==> src/rtl/des_rr_sched.sv <==
// des_rr_sched: round-robin front end that shares one des_comb core among
// N_REQ requesters. It runs one job at a time: grant, start pulse, wait for the
// core (with a watchdog), then a response tagged with the requester index.
module des_rr_sched #(
    parameter int N_REQ       = 4,
    parameter int ID_W        = 2,
    parameter int TIMEOUT_CYC = 64
) (
    input  logic                  clk,
    input  logic                  rst,
    input  logic [N_REQ-1:0]      req_valid,
    input  logic [N_REQ*64-1:0]   req_data,
    input  logic [N_REQ*64-1:0]   req_key,
    output logic [N_REQ-1:0]      req_ready,
    output logic                  core_start,
    output logic [63:0]           core_desIn,
    output logic [63:0]           core_keyIn,
    input  logic                  core_ready,
    input  logic [63:0]           core_desOut,
    output logic                  resp_valid,
    input  logic                  resp_ready,
    output logic [63:0]           resp_data,
    output logic [ID_W-1:0]       resp_id,
    output logic                  resp_err,
    output logic                  busy
);

    typedef enum logic [1:0] {
        ST_IDLE  = 2'd0,
        ST_ISSUE = 2'd1,
        ST_WAIT  = 2'd2,
        ST_RESP  = 2'd3
    } state_t;

    // Last WAIT cycle index; the abort fires at the end of this cycle.
    localparam logic [15:0] WD_LAST = 16'(TIMEOUT_CYC - 1);

    state_t            state_r;
    logic [ID_W-1:0]   rr_ptr_r;
    logic [15:0]       wd_cnt_r;
    logic              core_start_r;
    logic [63:0]       core_des_r;
    logic [63:0]       core_key_r;
    logic              resp_valid_r;
    logic [63:0]       resp_data_r;
    logic [ID_W-1:0]   resp_id_r;
    logic              resp_err_r;
    logic              busy_r;

    logic              grant_found_s;
    logic [ID_W-1:0]   grant_idx_s;
    logic [ID_W-1:0]   cand_s;
    logic              hit_s;
    logic [N_REQ-1:0]  grant_onehot_s;
    logic [N_REQ-1:0]  req_ready_s;
    logic [63:0]       sel_data_s;
    logic [63:0]       sel_key_s;

    // Rotating priority search: first valid requester at or after rr_ptr wins.
    always_comb begin
        grant_found_s = 1'b0;
        grant_idx_s   = '0;
        cand_s        = '0;
        hit_s         = 1'b0;
        for (int k = 0; k < N_REQ; k++) begin
            cand_s        = ID_W'((int'(rr_ptr_r) + k) % N_REQ);
            hit_s         = ~grant_found_s & req_valid[cand_s];
            grant_idx_s   = hit_s ? cand_s : grant_idx_s;
            grant_found_s = grant_found_s | hit_s;
        end
        grant_onehot_s = {{(N_REQ-1){1'b0}}, grant_found_s} << grant_idx_s;
        sel_data_s     = req_data[{grant_idx_s, 6'd0} +: 64];
        sel_key_s      = req_key[{grant_idx_s, 6'd0} +: 64];
    end

    // Accept pulse: only while idle and out of reset, so it pairs with the grant edge.
    always_comb begin
        if ((state_r == ST_IDLE) && !rst) begin
            req_ready_s = grant_onehot_s;
        end else begin
            req_ready_s = '0;
        end
    end

    // Job sequencer: grant, one-cycle start, watchdog wait, hold response until taken.
    always_ff @(posedge clk) begin
        if (rst) begin
            state_r      <= ST_IDLE;
            rr_ptr_r     <= '0;
            wd_cnt_r     <= 16'd0;
            core_start_r <= 1'b0;
            core_des_r   <= 64'd0;
            core_key_r   <= 64'd0;
            resp_valid_r <= 1'b0;
            resp_data_r  <= 64'd0;
            resp_id_r    <= '0;
            resp_err_r   <= 1'b0;
            busy_r       <= 1'b0;
        end else begin
            case (state_r)
                ST_IDLE: begin
                    if (grant_found_s) begin
                        core_des_r   <= sel_data_s;
                        core_key_r   <= sel_key_s;
                        resp_id_r    <= grant_idx_s;
                        core_start_r <= 1'b1;
                        busy_r       <= 1'b1;
                        state_r      <= ST_ISSUE;
                    end
                end
                ST_ISSUE: begin
                    core_start_r <= 1'b0;
                    wd_cnt_r     <= 16'd0;
                    state_r      <= ST_WAIT;
                end
                ST_WAIT: begin
                    wd_cnt_r <= wd_cnt_r + 16'd1;
                    // The first WAIT cycle (count 0) may still see ready from the previous job.
                    if (core_ready && (wd_cnt_r != 16'd0)) begin
                        resp_data_r  <= core_desOut;
                        resp_err_r   <= 1'b0;
                        resp_valid_r <= 1'b1;
                        state_r      <= ST_RESP;
                    end else if (wd_cnt_r == WD_LAST) begin
                        resp_data_r  <= 64'd0;
                        resp_err_r   <= 1'b1;
                        resp_valid_r <= 1'b1;
                        state_r      <= ST_RESP;
                    end
                end
                ST_RESP: begin
                    if (resp_ready) begin
                        resp_valid_r <= 1'b0;
                        busy_r       <= 1'b0;
                        rr_ptr_r     <= (resp_id_r == ID_W'(N_REQ - 1)) ? '0 : resp_id_r + 1'b1;
                        state_r      <= ST_IDLE;
                    end
                end
                default: begin
                    state_r      <= ST_IDLE;
                    core_start_r <= 1'b0;
                    resp_valid_r <= 1'b0;
                    busy_r       <= 1'b0;
                end
            endcase
        end
    end

    assign req_ready  = req_ready_s;
    assign core_start = core_start_r;
    assign core_desIn = core_des_r;
    assign core_keyIn = core_key_r;
    assign resp_valid = resp_valid_r;
    assign resp_data  = resp_data_r;
    assign resp_id    = resp_id_r;
    assign resp_err   = resp_err_r;
    assign busy       = busy_r;

endmodule

==> config.mk <==
export PLATFORM = asap7
export DESIGN_NAME = des_rr_sched
export DESIGN_NICKNAME = d
export VERILOG_FILES = /design/src/rtl/des_rr_sched.sv
export SDC_FILE = /design/constraint.sdc
export NUM_CORES = 1
export LEC_CHECK = 0
export BUFFER_PORTS_ARGS = -buffer_cell BUFx4_ASAP7_75t_R
export CORE_AREA = 1 1 25.7 25.9
export CORNER = WC
export DETAILED_ROUTE_END_ITERATION = 12
export DIE_AREA = 0 0 26.7 26.9
export HOLD_SLACK_MARGIN = 6.0
export PLACE_DENSITY_LB_ADDON = 0.3
export SLEW_MARGIN = 20
export SYNTH_ARGS = -nofsm -noshare
export SYNTH_HDL_FRONTEND = slang
export SYNTH_SLANG_ARGS = --single-unit
==> constraint.sdc <==
# times in ps, capacitances in fF
create_clock -name clk -period 513 [get_ports clk]
set_input_delay 25.65 -clock clk [delete_from_list [all_inputs] [get_ports clk]]
set_output_delay 25.65 -clock clk [all_outputs]
set_load 2 [all_outputs]
======== Word level (Yosys, flattened, before mapping) ========
Cells that the tools add are included.
word-level totals
  word-level logic and storage cells ...... 87
  register bits after elaboration ......... 218
  input bits .............................. 584
cells by class
  reductions and logical operators ........ 17
  add/subtract/negate cells ............... 5
  bitwise gates (word level) .............. 9
  shift-type cells ........................ 3
  equality and inequality tests ........... 8
  order comparisons ....................... 4
  multiplexer cells ....................... 30
operators with widths
  kind                   number
  $shiftx 256x9->64      2
  $mux 64                2
  $pmux 16 s2            1
  $mux 2                 9
  $add 16x1->16 const B  1
  $eq 16x6->1 const B    1
  $reduce_bool 16->1     1
  $lt 2x3->1 const B     4
  $reduce_bool 2->1      5
  $mux 1                 9
  $reduce_and 3->1       3
  $bmux 1 s2             4
  $pmux 2 s4             1
  $reduce_and 2->1       4
  $eq 2x2->1 const B     3
  $pmux 1 s2             3
  $add 2x1->2 const B    2
  $add 2x2->2 const B    2
  $mux 4                 1
  $ne 2x2->1 const B     2
  $shl 1x2->4            1
  $and 1x1->1            3
  $ne 3x3->1 const B     1
  $not 1->1              3
  other kinds (5)        8

======== Logic depth before layout (Yosys ltp) ========
Gate-level depths: netlist of run 1.
  word-level depth ........................ 13
  depth in mapped cells ................... 9
  mapped depth without buffers ............ 5

======== Worst setup path after synthesis of run 1 ========
Ideal clock, no wire load.
  path kind ............................... register to register
  start point ............................. register rr_ptr_r[1]
  end point ............................... register core_key_r[10] (netlist: core_keyIn[10])
  path buffers ............................ 3
  library setup time ...................... 28.3 ps
  slack ................................... 43.1 ps
  cell stages (with the launch flop) ...... 9
  data arrival time ....................... 441.6 ps
  cell sequence ........................... DFFHQNx1 -> INVx1 -> BUFx2 -> AND4x1 -> OA31x2 -> BUFx2 -> BUFx2 -> OA22x2 -> OA21x2
on the way
  longest elaborated chain between the ends .. 12
  elaborated cells between the ends (all ways) .. 26
  classes of those cells .................. 3 x add/sub; 1 x shift; 12 x mux; 9 x bitwise; 1 x reduce/logical
RTL lines
  item                                                              line    text
  start, declared                                                   39      logic [ID_W-1:0] rr_ptr_r;
  start signal, assigned                                            135     rr_ptr_r <= (resp_id_r == ID_W'(N_REQ - 1)) ? '0 : resp_id_r + 1'b1;
  $add 2x1->2 / $bmux 1 s2 (equally long branches)                  66, 67
  $bmux 1 s2 / $mux 1 (equally long branches)                       67      hit_s = ~grant_found_s & req_valid[cand_s];
  $mux 1 (implied by the code) / $not 1->1 (equally long branches)  67
  $and 1x1->1                                                       67
  $or 1x1->1                                                        69      grant_found_s = grant_found_s | hit_s;
  $not 1->1                                                         67
  $and 1x1->1                                                       67
  $or 1x1->1                                                        69
  $not 1->1                                                         67
  $and 1x1->1                                                       67
  $mux 2 / $or 1x1->1 (equally long branches)                       68, 69
  $shiftx 256x9->64 / $reduce_and 2->1 (equally long branches)      --
  end signal, assigned                                              104     core_key_r <= sel_key_s;
  end, declared                                                     43      logic [63:0] core_key_r;
Several ways; a longest one is shown, not always the timed one. The select of a mux whose other input is x is not followed.
A chain may end at the register's enable or synchronous reset.

======== Worst setup path after layout of run 1 ========
  start point ............................. register rr_ptr_r[1]
  end point ............................... output req_ready[1]
on the way
  longest elaborated chain between the ends .. 13
  elaborated cells between the ends (all ways) .. 26
  classes of those cells .................. 3 x add/sub; 1 x shift; 13 x mux; 9 x bitwise
RTL lines
  item                                                              line    text
  $add 2x1->2 / $bmux 1 s2 (equally long branches)                  66, 67
  $bmux 1 s2 / $mux 1 (equally long branches)                       67
  $mux 1 (implied by the code) / $not 1->1 (equally long branches)  67
  $and 1x1->1                                                       67
  $or 1x1->1                                                        69
  $not 1->1                                                         67
  $and 1x1->1                                                       67
  $or 1x1->1                                                        69
  $not 1->1                                                         67
  $and 1x1->1                                                       67
  $or 1x1->1 / $mux 2 (equally long branches)                       69, 68
  $shl 1x2->4 *                                                     71      grant_onehot_s = {{(N_REQ-1){1'b0}}, grant_found_s} << grant_idx_s;
  $mux 4 *                                                          78      if ((state_r == ST_IDLE) && !rst) begin
  end, declared                                                     14      output logic [N_REQ-1:0] req_ready,
Every way passes the cells marked *; elsewhere a longest branch is shown, timed or not. The select of a mux whose other input is x is not followed.

==> impl_metrics.toml, run 1 <==
[status]
outcome = "finished with violations"
violations = "negative setup slack"

[cells_and_area]
drive_above_1_share_pct = 63.4
area_growth_pct = 54.6
utilization_pct = 58.1
antenna_cells = 0
multi_input_area_um2 = 137
seq_area_um2 = 63.6
fill_cells = 2827
final_common_cell = "BUFx4"
fin_nets = 3632
most-common-layout-cells = "BUFx4 (781), BUFx2 (573), OA211x2 (314), INVx1 (217), DFFHQNx1 (217)"

[global_route]
grtUsageTotal_pct = 15.2
grt_max_degree = 117
grt_pass1_vias = 24100
grt_pass1_wl_um = 13900
m4_usage_pct = 7.25
overflow = 0
use_m3_pct = 28.7
use_m2_pct = 31.5
busiest_layer = "M2"

[pwr]
p_switching_uw = 447
power_mw = 1.47
p_leak_nw = 5030
switching_share_pct = 30.5
comb_power_share_pct = 41.6
cellPowerDensity_mw_per_mm2 = 4180
seqPwrFrac_pct = 33.3
ir_worst_vdd_v = 0.00269
power.internal_mw = 1.02
p_clk_share_pct = 25.1

[drt]
drtIter0Drc = 613
ant_nets = 0
wl_per_cell_um = 2.94
route.vias.total = 25700
drc = 0
dr.pass1.iters = 4
totalWireLength_um = 9540
vias_per_cell = 7.95

[sta]
setup_viol = 2
maxSlewViolCount = 0
period_needed_ps = 517
final_hold_viol_count = 0
tightest_slew_ps = 244
fin_ws_ps = -3.77
rsz0062_at_grt = "true"
max_slew_margin_pct = 23.7
period_share_pct = 101
fin_skew_ps = 10.6
max_freq_mhz = 1940

[floorplanning]
die_h_um = 26.9
core_area_um2 = 605
dieArea_um2 = 718
floorplan.die.width_um = 26.7
start_util_pct = 37.6
io_pins = 786
rows = 91

[clock_network]
cts_buffers = 16
cts_tree = "done"
root_buffer = "BUFx8"
clock_path_buffers = 3
h-tree-depth = 1
clock-sinks = 218
clk_latency_ps = 122
clk_pin_slew_ps = 22

[synth]
ys_types = 33
yosys_warnings = 1
synthTopCellsByArea = "DFFHQNx1 (28%), OA211x2 (16%), BUFx2 (7.3%)"
synth_area_per_cell_um2 = 0.122
synth_nets = 2448
synth_seq_area_share_pct = 27.9
yosysTopAreaCell = "DFFHQNx1"
synth_seq_cells = 218
synth_cells = 1864
syn_area_um2 = 227
synth_top_area_share_pct = 27.9

[worst_setup_path]
critPathKind = "flop to output port"
end_kind = "output port"
required_ps = 487
start_kind = "flop"
cp_max_fo = 5
arrival_ps = 491

[placement]
post-dp-hpwl_um = 6530
dpl_worst_slack_ps = 15.4
portBuffers = 785
routabilityCongestion = 0.611

[min_path]
hp-class = "primary input to flop"

[run]
cap_violations = 0
==> power by group through the flow <==
stage	combinational (mW)	clock [mW]	sequential (mW)
4_1_cts	0.600	0.372	0.488
6_report	0.611	0.368	0.489
2_1_floorplan	0.338	0	0.498
5_1_grt	0.632	0.383	0.490
3_3_place_gp	0.537	0	0.501
3_5_place_dp	0.541	0	0.501
==> layer usage <==
metal / up-vias / wire, um
M7: - / 0
M6: 2 / 8
M5: 10 / 804
M4: 587 / 1560
M3: 2468 / 4290
M2: 13300 / 2880
M1: 9382 / -
==> through the flow <==
| stage | setup TNS (ps) | instances | area, um^2 | hold WS [ps] |
|---|---|---|---|---|
| floorplan | 0 | 1864 | 227 | 39.4 |
| global placement | 0 | 2648 | 301 | 77.8 |
| detailed placement | 0 | 2648 | 301 | 77.8 |
| CTS | -19.5 | 3230 | 349 | 3.19 |
| global route | -61.6 | 3240 | 352 | 6.05 |
| finish | -4.36 | 3240 | 352 | 9.50 |
==> layout make-up <==
cell class              count  area share [%]
clock buffers              25            1.84
well taps                 182            1.51
flip-flops and latches    218            18.1
inverters                 219            2.75
clock inverters             3           0.166
multi-input cells        1188            38.9
repair buffers           1405            36.8
==> state kept, by name, summed over array words and instances, names as in the netlist <==
name        flops
resp_valid      1
core_desIn     64
resp_id         2
resp_data      64
resp_err        1
wd_cnt_r       16
rr_ptr_r        2
state_r         2
core_start      1
core_keyIn     64
busy            1
==> timing repair <==
action	in CTS	in global routing
hold buffers	539	5
hold endpoints to repair	146	5
endpoints found under the setup margin	3	83
cloned	1	1
setup buffers	14	4
gates resized for setup	12	24
pin swaps	4	8
==> cells in the mapped netlist <==
master	count
OA21x2	117
NOR3x1	4
OAI21x1	2
OR3x1	19
NAND2x1	13
BUFx3	11
AOI22x1	1
NOR2x1	12
AO22x1	64
AND5x1	1
AO221x1	93
XOR2x2	1
OR4x1	3
INVx1	219
OA22x2	52
OR5x1	1
AND3x1	152
AOI21x1	142
AND4x1	8
AO21x1	122
AO211x2	1
AO31x2	1
OA31x2	1
BUFx2	228
AO32x1	2
OA211x2	314
AOI221x1	41
AOI211x1	5
XNOR2x2	1
NAND2x2	1
DFFHQNx1	218
AND2x2	12
OR2x2	2
==> cells by family (layout without fill, tap and decap cells) <==
family	Yosys count	in the layout	synth area share, %
AO/OA/AOI/OAI	958	958	50.9
flip-flops	218	218	27.9
buffers and inverters	458	1652	11.9
AND/OR/NAND/NOR	228	228	9.02
XOR/XNOR	2	2	0.141
==> worst max-delay path: stages (launching register included) <==
cell      delay [ps]
DFFHQNx3         130
BUFx6f            42
AND3x1            22
AO221x1           51
OR3x1             56
AND4x1            35
BUFx6f            30
==> worst paths after layout <==
path	start	endpoint	slack, ps	cells past startpoint
max	rr_ptr_r[1]	req_ready[1]	-4	6
min	resp_ready	state_r[1]	9	5
max reg2reg	rr_ptr_r[1]	core_keyIn[48]	-0.6	7
min reg2reg	resp_err	resp_err	100	2
Note: power is estimated with default switching activity, not from simulation.
==> inputs of run 2 (changes only) <==
==> constraint.sdc (replaced) <==
# times in ps, capacitances in fF
create_clock -name clk -period 470 [get_ports clk]
set_input_delay 23.5 -clock clk [delete_from_list [all_inputs] [get_ports clk]]
set_output_delay 23.5 -clock clk [all_outputs]
set_load 2 [all_outputs]
==> run 2 against run 1 <==
The flow still finishes with violations (negative setup slack). Utilization increased by 1.6 points. Register-to-register slack got worse by 27 ps. Total power increased by 9.0%. Die area unchanged. Combinational power increased by 14%. Worst setup slack got worse by 31 ps. Clock skew decreased by 0.47 ps. Sequential power increased by 9.2%.
==> impl_metrics.toml, run 2 (synthesis results as in run 1) <==
[pwr]
ir_worst_vdd_v = 0.00235
seqPwrFrac_pct = 33.4
p_switching_uw = 493
power_mw = 1.60
p_clk_share_pct = 23.1
switching_share_pct = 30.8
comb_power_share_pct = 43.5
p_leak_nw = 5250
cellPowerDensity_mw_per_mm2 = 4430
power.internal_mw = 1.10

[floorplanning]
rows = 91
dieArea_um2 = 718
core_area_um2 = 605
die_h_um = 26.9
start_util_pct = 37.6
io_pins = 786
floorplan.die.width_um = 26.7

[worst_setup_path]
critPathKind = "flop to output port"
cp.buffers_inverters = 2
end_kind = "output port"
crit_chain = "BUFx6f -> AND3x1 -> AO221x1 -> OR3x1 -> AND4x1 -> BUFx6f"
max_stage_delay_ps = 123
cp.depth = 6
worst_path_max_delay_cell = "DFFHQNx3"
start_kind = "flop"
arrival_ps = 482
crit_family = "flip-flops"
path_common_cell = "BUFx6f"
cp_max_fo = 4
r2r_cells = 9
required_ps = 447

[sta]
rsz0062_at_grt = "true"
period_needed_ps = 505
tns_ps = -718
fin_ws_ps = -35.1
setup_viol = 81
max_freq_mhz = 1980
hold_slack_ps = 9.38
maxSlewViolCount = 0
fin_skew_ps = 10.1
max_slew_margin_pct = 18.8
tightest_slew_ps = 260
final_hold_viol_count = 0
period_share_pct = 107

[drt]
totalWireLength_um = 9820
drtIter0Drc = 790
dr.pass1.iters = 5
wl_per_cell_um = 2.96
vias_per_cell = 7.98
route.vias.total = 26500
ant_nets = 0
drc = 0

[cells_and_area]
antenna_cells = 0
fin_area_um2 = 361
area_growth_pct = 58.7
final_common_cell = "BUFx4"
most-common-layout-cells = "BUFx4 (783), BUFx2 (613), OA211x2 (314), DFFHQNx1 (217), INVx1 (216)"
fin_nets = 3711
drive_above_1_share_pct = 64.4

[placement]
post-dp-hpwl_um = 6600
routabilityCongestion = 0.620
placed_area_um2 = 304
portBuffers = 785
dpl_worst_slack_ps = 7.95

[status]
outcome = "finished with violations"
violations = "negative setup slack"

[min_path]
hold_depth = 5
hp-class = "primary input to flop"

[clock_network]
h-tree-depth = 1
clock_path_buffers = 3
cts_buffers = 16
cts_tree = "done"
clk_latency_ps = 121
clk_pin_slew_ps = 22
root_buffer = "BUFx8"
clock-sinks = 218

[global_route]
grtUsageTotal_pct = 15.3
grt_max_degree = 96
grt_pass1_wl_um = 14000
grt_pass1_vias = 24300
overflow = 0

[run]
cap_violations = 0
run 2: cell types whose count changed in the layout (fill, tap and decap cells not counted), sizes merged:
| cell | delta |
|---|---|
| CKINVDC | -1 |
| BUF | +79 |
run 2: layer usage:
layer	global-route usage (%)	wire length [um]
M6	0	4
M2	32.4	3010
M5	7.19	776
M4	6.98	1590
M7	0	0
M3	29.0	4440
run 2: worst paths after layout:
kind / start / endpoint / slack [ps]
worst max-delay path: rr_ptr_r[1] / req_ready[1] / -35
worst min register to register: resp_id[1] / resp_id[1] / 97
worst max register to register: rr_ptr_r[1] / core_desIn[4] / -27
worst min-delay path: req_data[178] / core_desIn[50] / 9
run 2: final cells by class:
| type | count | area, um^2 |
|---|---|---|
| Tap cell | 182 | 5.31 |
| Timing Repair Buffer | 1484 | 140 |
| Fill cell | 2684 | 244 |
| Clock inverter | 2 | 0.175 |
| Sequential cell | 218 | 63.6 |
| Inverter | 219 | 9.68 |
| Clock buffer | 25 | 5.86 |
| Multi-Input combinational cell | 1188 | 137 |
run 2: stage by stage:
stage,instances,util (%)
CTS,3267,58.3
detailed placement,2674,50.3
global placement,2674,50.3
floorplan,1864,-
finish,3318,59.7
global route,3318,59.7
run 2: power groups by stage:
stage / registers, mW / logic, mW / clock network (mW)
6_report: 0.534 / 0.696 / 0.370
5_1_grt: 0.535 / 0.719 / 0.386
4_1_cts: 0.533 / 0.662 / 0.373
3_5_place_dp: 0.547 / 0.596 / 0
3_3_place_gp: 0.546 / 0.594 / 0
2_1_floorplan: 0.543 / 0.369 / 0
run 2: repair_timing:
item / in CTS / in global routing
pin swaps: 6 / 25
cloned: 4 / 7
setup buffers: 17 / 10
resized for setup: 32 / 80
endpoints found under the setup margin: 4 / 185
hold buffers: 545 / 32
endpoints found under the hold margin: 152 / 28
run 2: worst min-delay path: stages:
cell	delay, ps
BUFx2	24
BUFx4	37
BUFx2	29
AOI21x1	16
AOI221x1	20
==> inputs of run 3 (changes only) <==
--- a/config.mk
+++ b/config.mk
@@ -10,8 +10,8 @@
 export CORNER = WC
 export DETAILED_ROUTE_END_ITERATION = 12
 export DIE_AREA = 0 0 26.7 26.9
-export HOLD_SLACK_MARGIN = 6.0
 export PLACE_DENSITY_LB_ADDON = 0.3
+export RECOVER_POWER = 100
 export SLEW_MARGIN = 20
 export SYNTH_ARGS = -nofsm -noshare
 export SYNTH_HDL_FRONTEND = slang
==> run 3 against run 2 <==
The flow finishes with violations (max-slew violations, negative setup slack). Sequential power about the same. Sequential share of layout area is 0.24 points higher. Worst setup slack got worse by 0.79 ps. Global-route usage about the same. Largest cell class is now multi-input gates. Highest routed layer unchanged.
==> impl_metrics.toml, run 3 (synthesis results as in run 1) <==
[worst_setup_path]
timing.rr.end = "core_keyIn[61]"
end_kind = "output port"
critPathKind = "flop to output port"
cp_max_fo = 12
reg2reg_slack_ps = -26
arrival_ps = 482
r2r_cells = 5
r2r-start = "state_r[0]"
required_ps = 447
start_kind = "flop"

[drt]
wl_per_cell_um = 2.97
vias_per_cell = 7.99
route.vias.total = 26100
drc = 0
totalWireLength_um = 9690
ant_nets = 0
dr.pass1.iters = 5
drtIter0Drc = 827

[floorplanning]
die_h_um = 26.9
floorplan.die.width_um = 26.7
start_util_pct = 37.6
core_area_um2 = 605
io_pins = 786
rows = 91
dieArea_um2 = 718

[pwr]
comb_power_share_pct = 43.1
p_clk_share_pct = 23.3
ir_worst_vdd_v = 0.00233
seqPwrFrac_pct = 33.6
cellPowerDensity_mw_per_mm2 = 4460
power_mw = 1.59
power.internal_mw = 1.09
p_switching_uw = 489
p_leak_nw = 5170
switching_share_pct = 30.8

[cells_and_area]
fin_cells = 3263
drive_above_1_share_pct = 63.8
fin_nets = 3656
fin_area_um2 = 356
final_common_cell = "BUFx4"
antenna_cells = 0
area_growth_pct = 56.6
most-common-layout-cells = "BUFx4 (784), BUFx2 (560), OA211x2 (314), DFFHQNx1 (217), INVx1 (216)"

[clock_network]
cts_tree = "done"
root_buffer = "BUFx8"
clk_latency_ps = 121
cts_buffers = 16
clk_pin_slew_ps = 24
clock_path_buffers = 3
h-tree-depth = 1
clock-sinks = 218

[status]
outcome = "finished with violations"
violations = "max-slew violations, negative setup slack"

[min_path]
hp-class = "primary input to flop"
hp-start = "req_key[140]"
min_to = "core_keyIn[12]"
hold_depth = 5

[sta]
tns_ps = -1263
max_slew_margin_pct = -19.9
period_needed_ps = 506
rsz0062_at_grt = "true"
fin_skew_ps = 10.3
tightest_slew_ps = 384
max_freq_mhz = 1980
period_share_pct = 108
setup_viol = 115
fin_ws_ps = -35.9
maxSlewViolCount = 80
final_hold_viol_count = 0

[placement]
portBuffers = 785
post-dp-hpwl_um = 6600
routabilityCongestion = 0.620
dpl_worst_slack_ps = 7.95
placed_area_um2 = 304
dp_cells = 2674

[global_route]
grtUsageTotal_pct = 15.3
grt_pass1_wl_um = 14000
grt_max_degree = 96
overflow = 0
grt_pass1_vias = 24100

[run]
cap_violations = 0
run 3: cell count changes in the layout (fill, tap and decap cells not counted), moves of 3 or more:
cell,previous run,this run
BUFx2,613,560
BUFx3,14,17
BUFx12f,22,19
BUFx4f,9,12
BUFx6f,41,35
run 3: repair_timing:
action                     4_1_cts  5_1_grt
setup buffers                   17       10
gates cloned                     4        7
hold endpoints to repair       152        2
hold buffers                   520        2
resized for setup               32       76
setup endpoints to repair        4      184
pin swaps                        6       16
run 3: worst max-delay path by stage:
stage	start	end	cells past startpoint
floorplan	rr_ptr_r[1]	core_keyIn[10]	8
finish	rr_ptr_r[1]	req_ready[1]	5
CTS	rr_ptr_r[1]	req_ready[1]	6
global route	rr_ptr_r[1]	req_ready[1]	5
global placement	rr_ptr_r[1]	core_keyIn[26]	6
detailed placement	rr_ptr_r[1]	core_keyIn[37]	6
run 3: power groups by stage:
stage / logic [mW] / registers, mW / clock network, mW
floorplan: 0.369 / 0.543 / 0
global placement: 0.594 / 0.546 / 0
detailed placement: 0.596 / 0.547 / 0
CTS: 0.659 / 0.533 / 0.373
global route: 0.708 / 0.536 / 0.386
finish: 0.685 / 0.534 / 0.370
run 3: final cells by class:
type                            instances  area (um^2)
Tap cell                              182         5.31
Timing Repair Buffer                 1429          135
Multi-Input combinational cell       1188          137
Fill cell                            2736          249
Clock buffer                           25         5.86
Inverter                              219         9.68
Sequential cell                       218         63.6
Clock inverter                          2        0.175
run 3: through the flow:
stage | utilization, % | hold WS (ps)
floorplan | - | 37.2
global placement | 50.3 | 75.7
detailed placement | 50.3 | 75.5
CTS | 58.0 | 0.332
global route | 58.9 | 1.10
finish | 58.9 | 6.74
run 3: worst max-delay path: stages, from the launching register on:
cell      delay, ps
DFFHQNx3        124
BUFx3            58
AO221x1          55
OR3x1            56
AND4x1           37
BUFx6f           30
run 3: metal layers:
metal	vias to the layer above	global-route usage [%]	wire (um)
M6	0	0	2
M2	13500	32.5	2950
M3	2609	29.2	4360
M4	578	6.99	1610
M1	9429	-	-
M7	-	0	0
M5	2	6.81	755
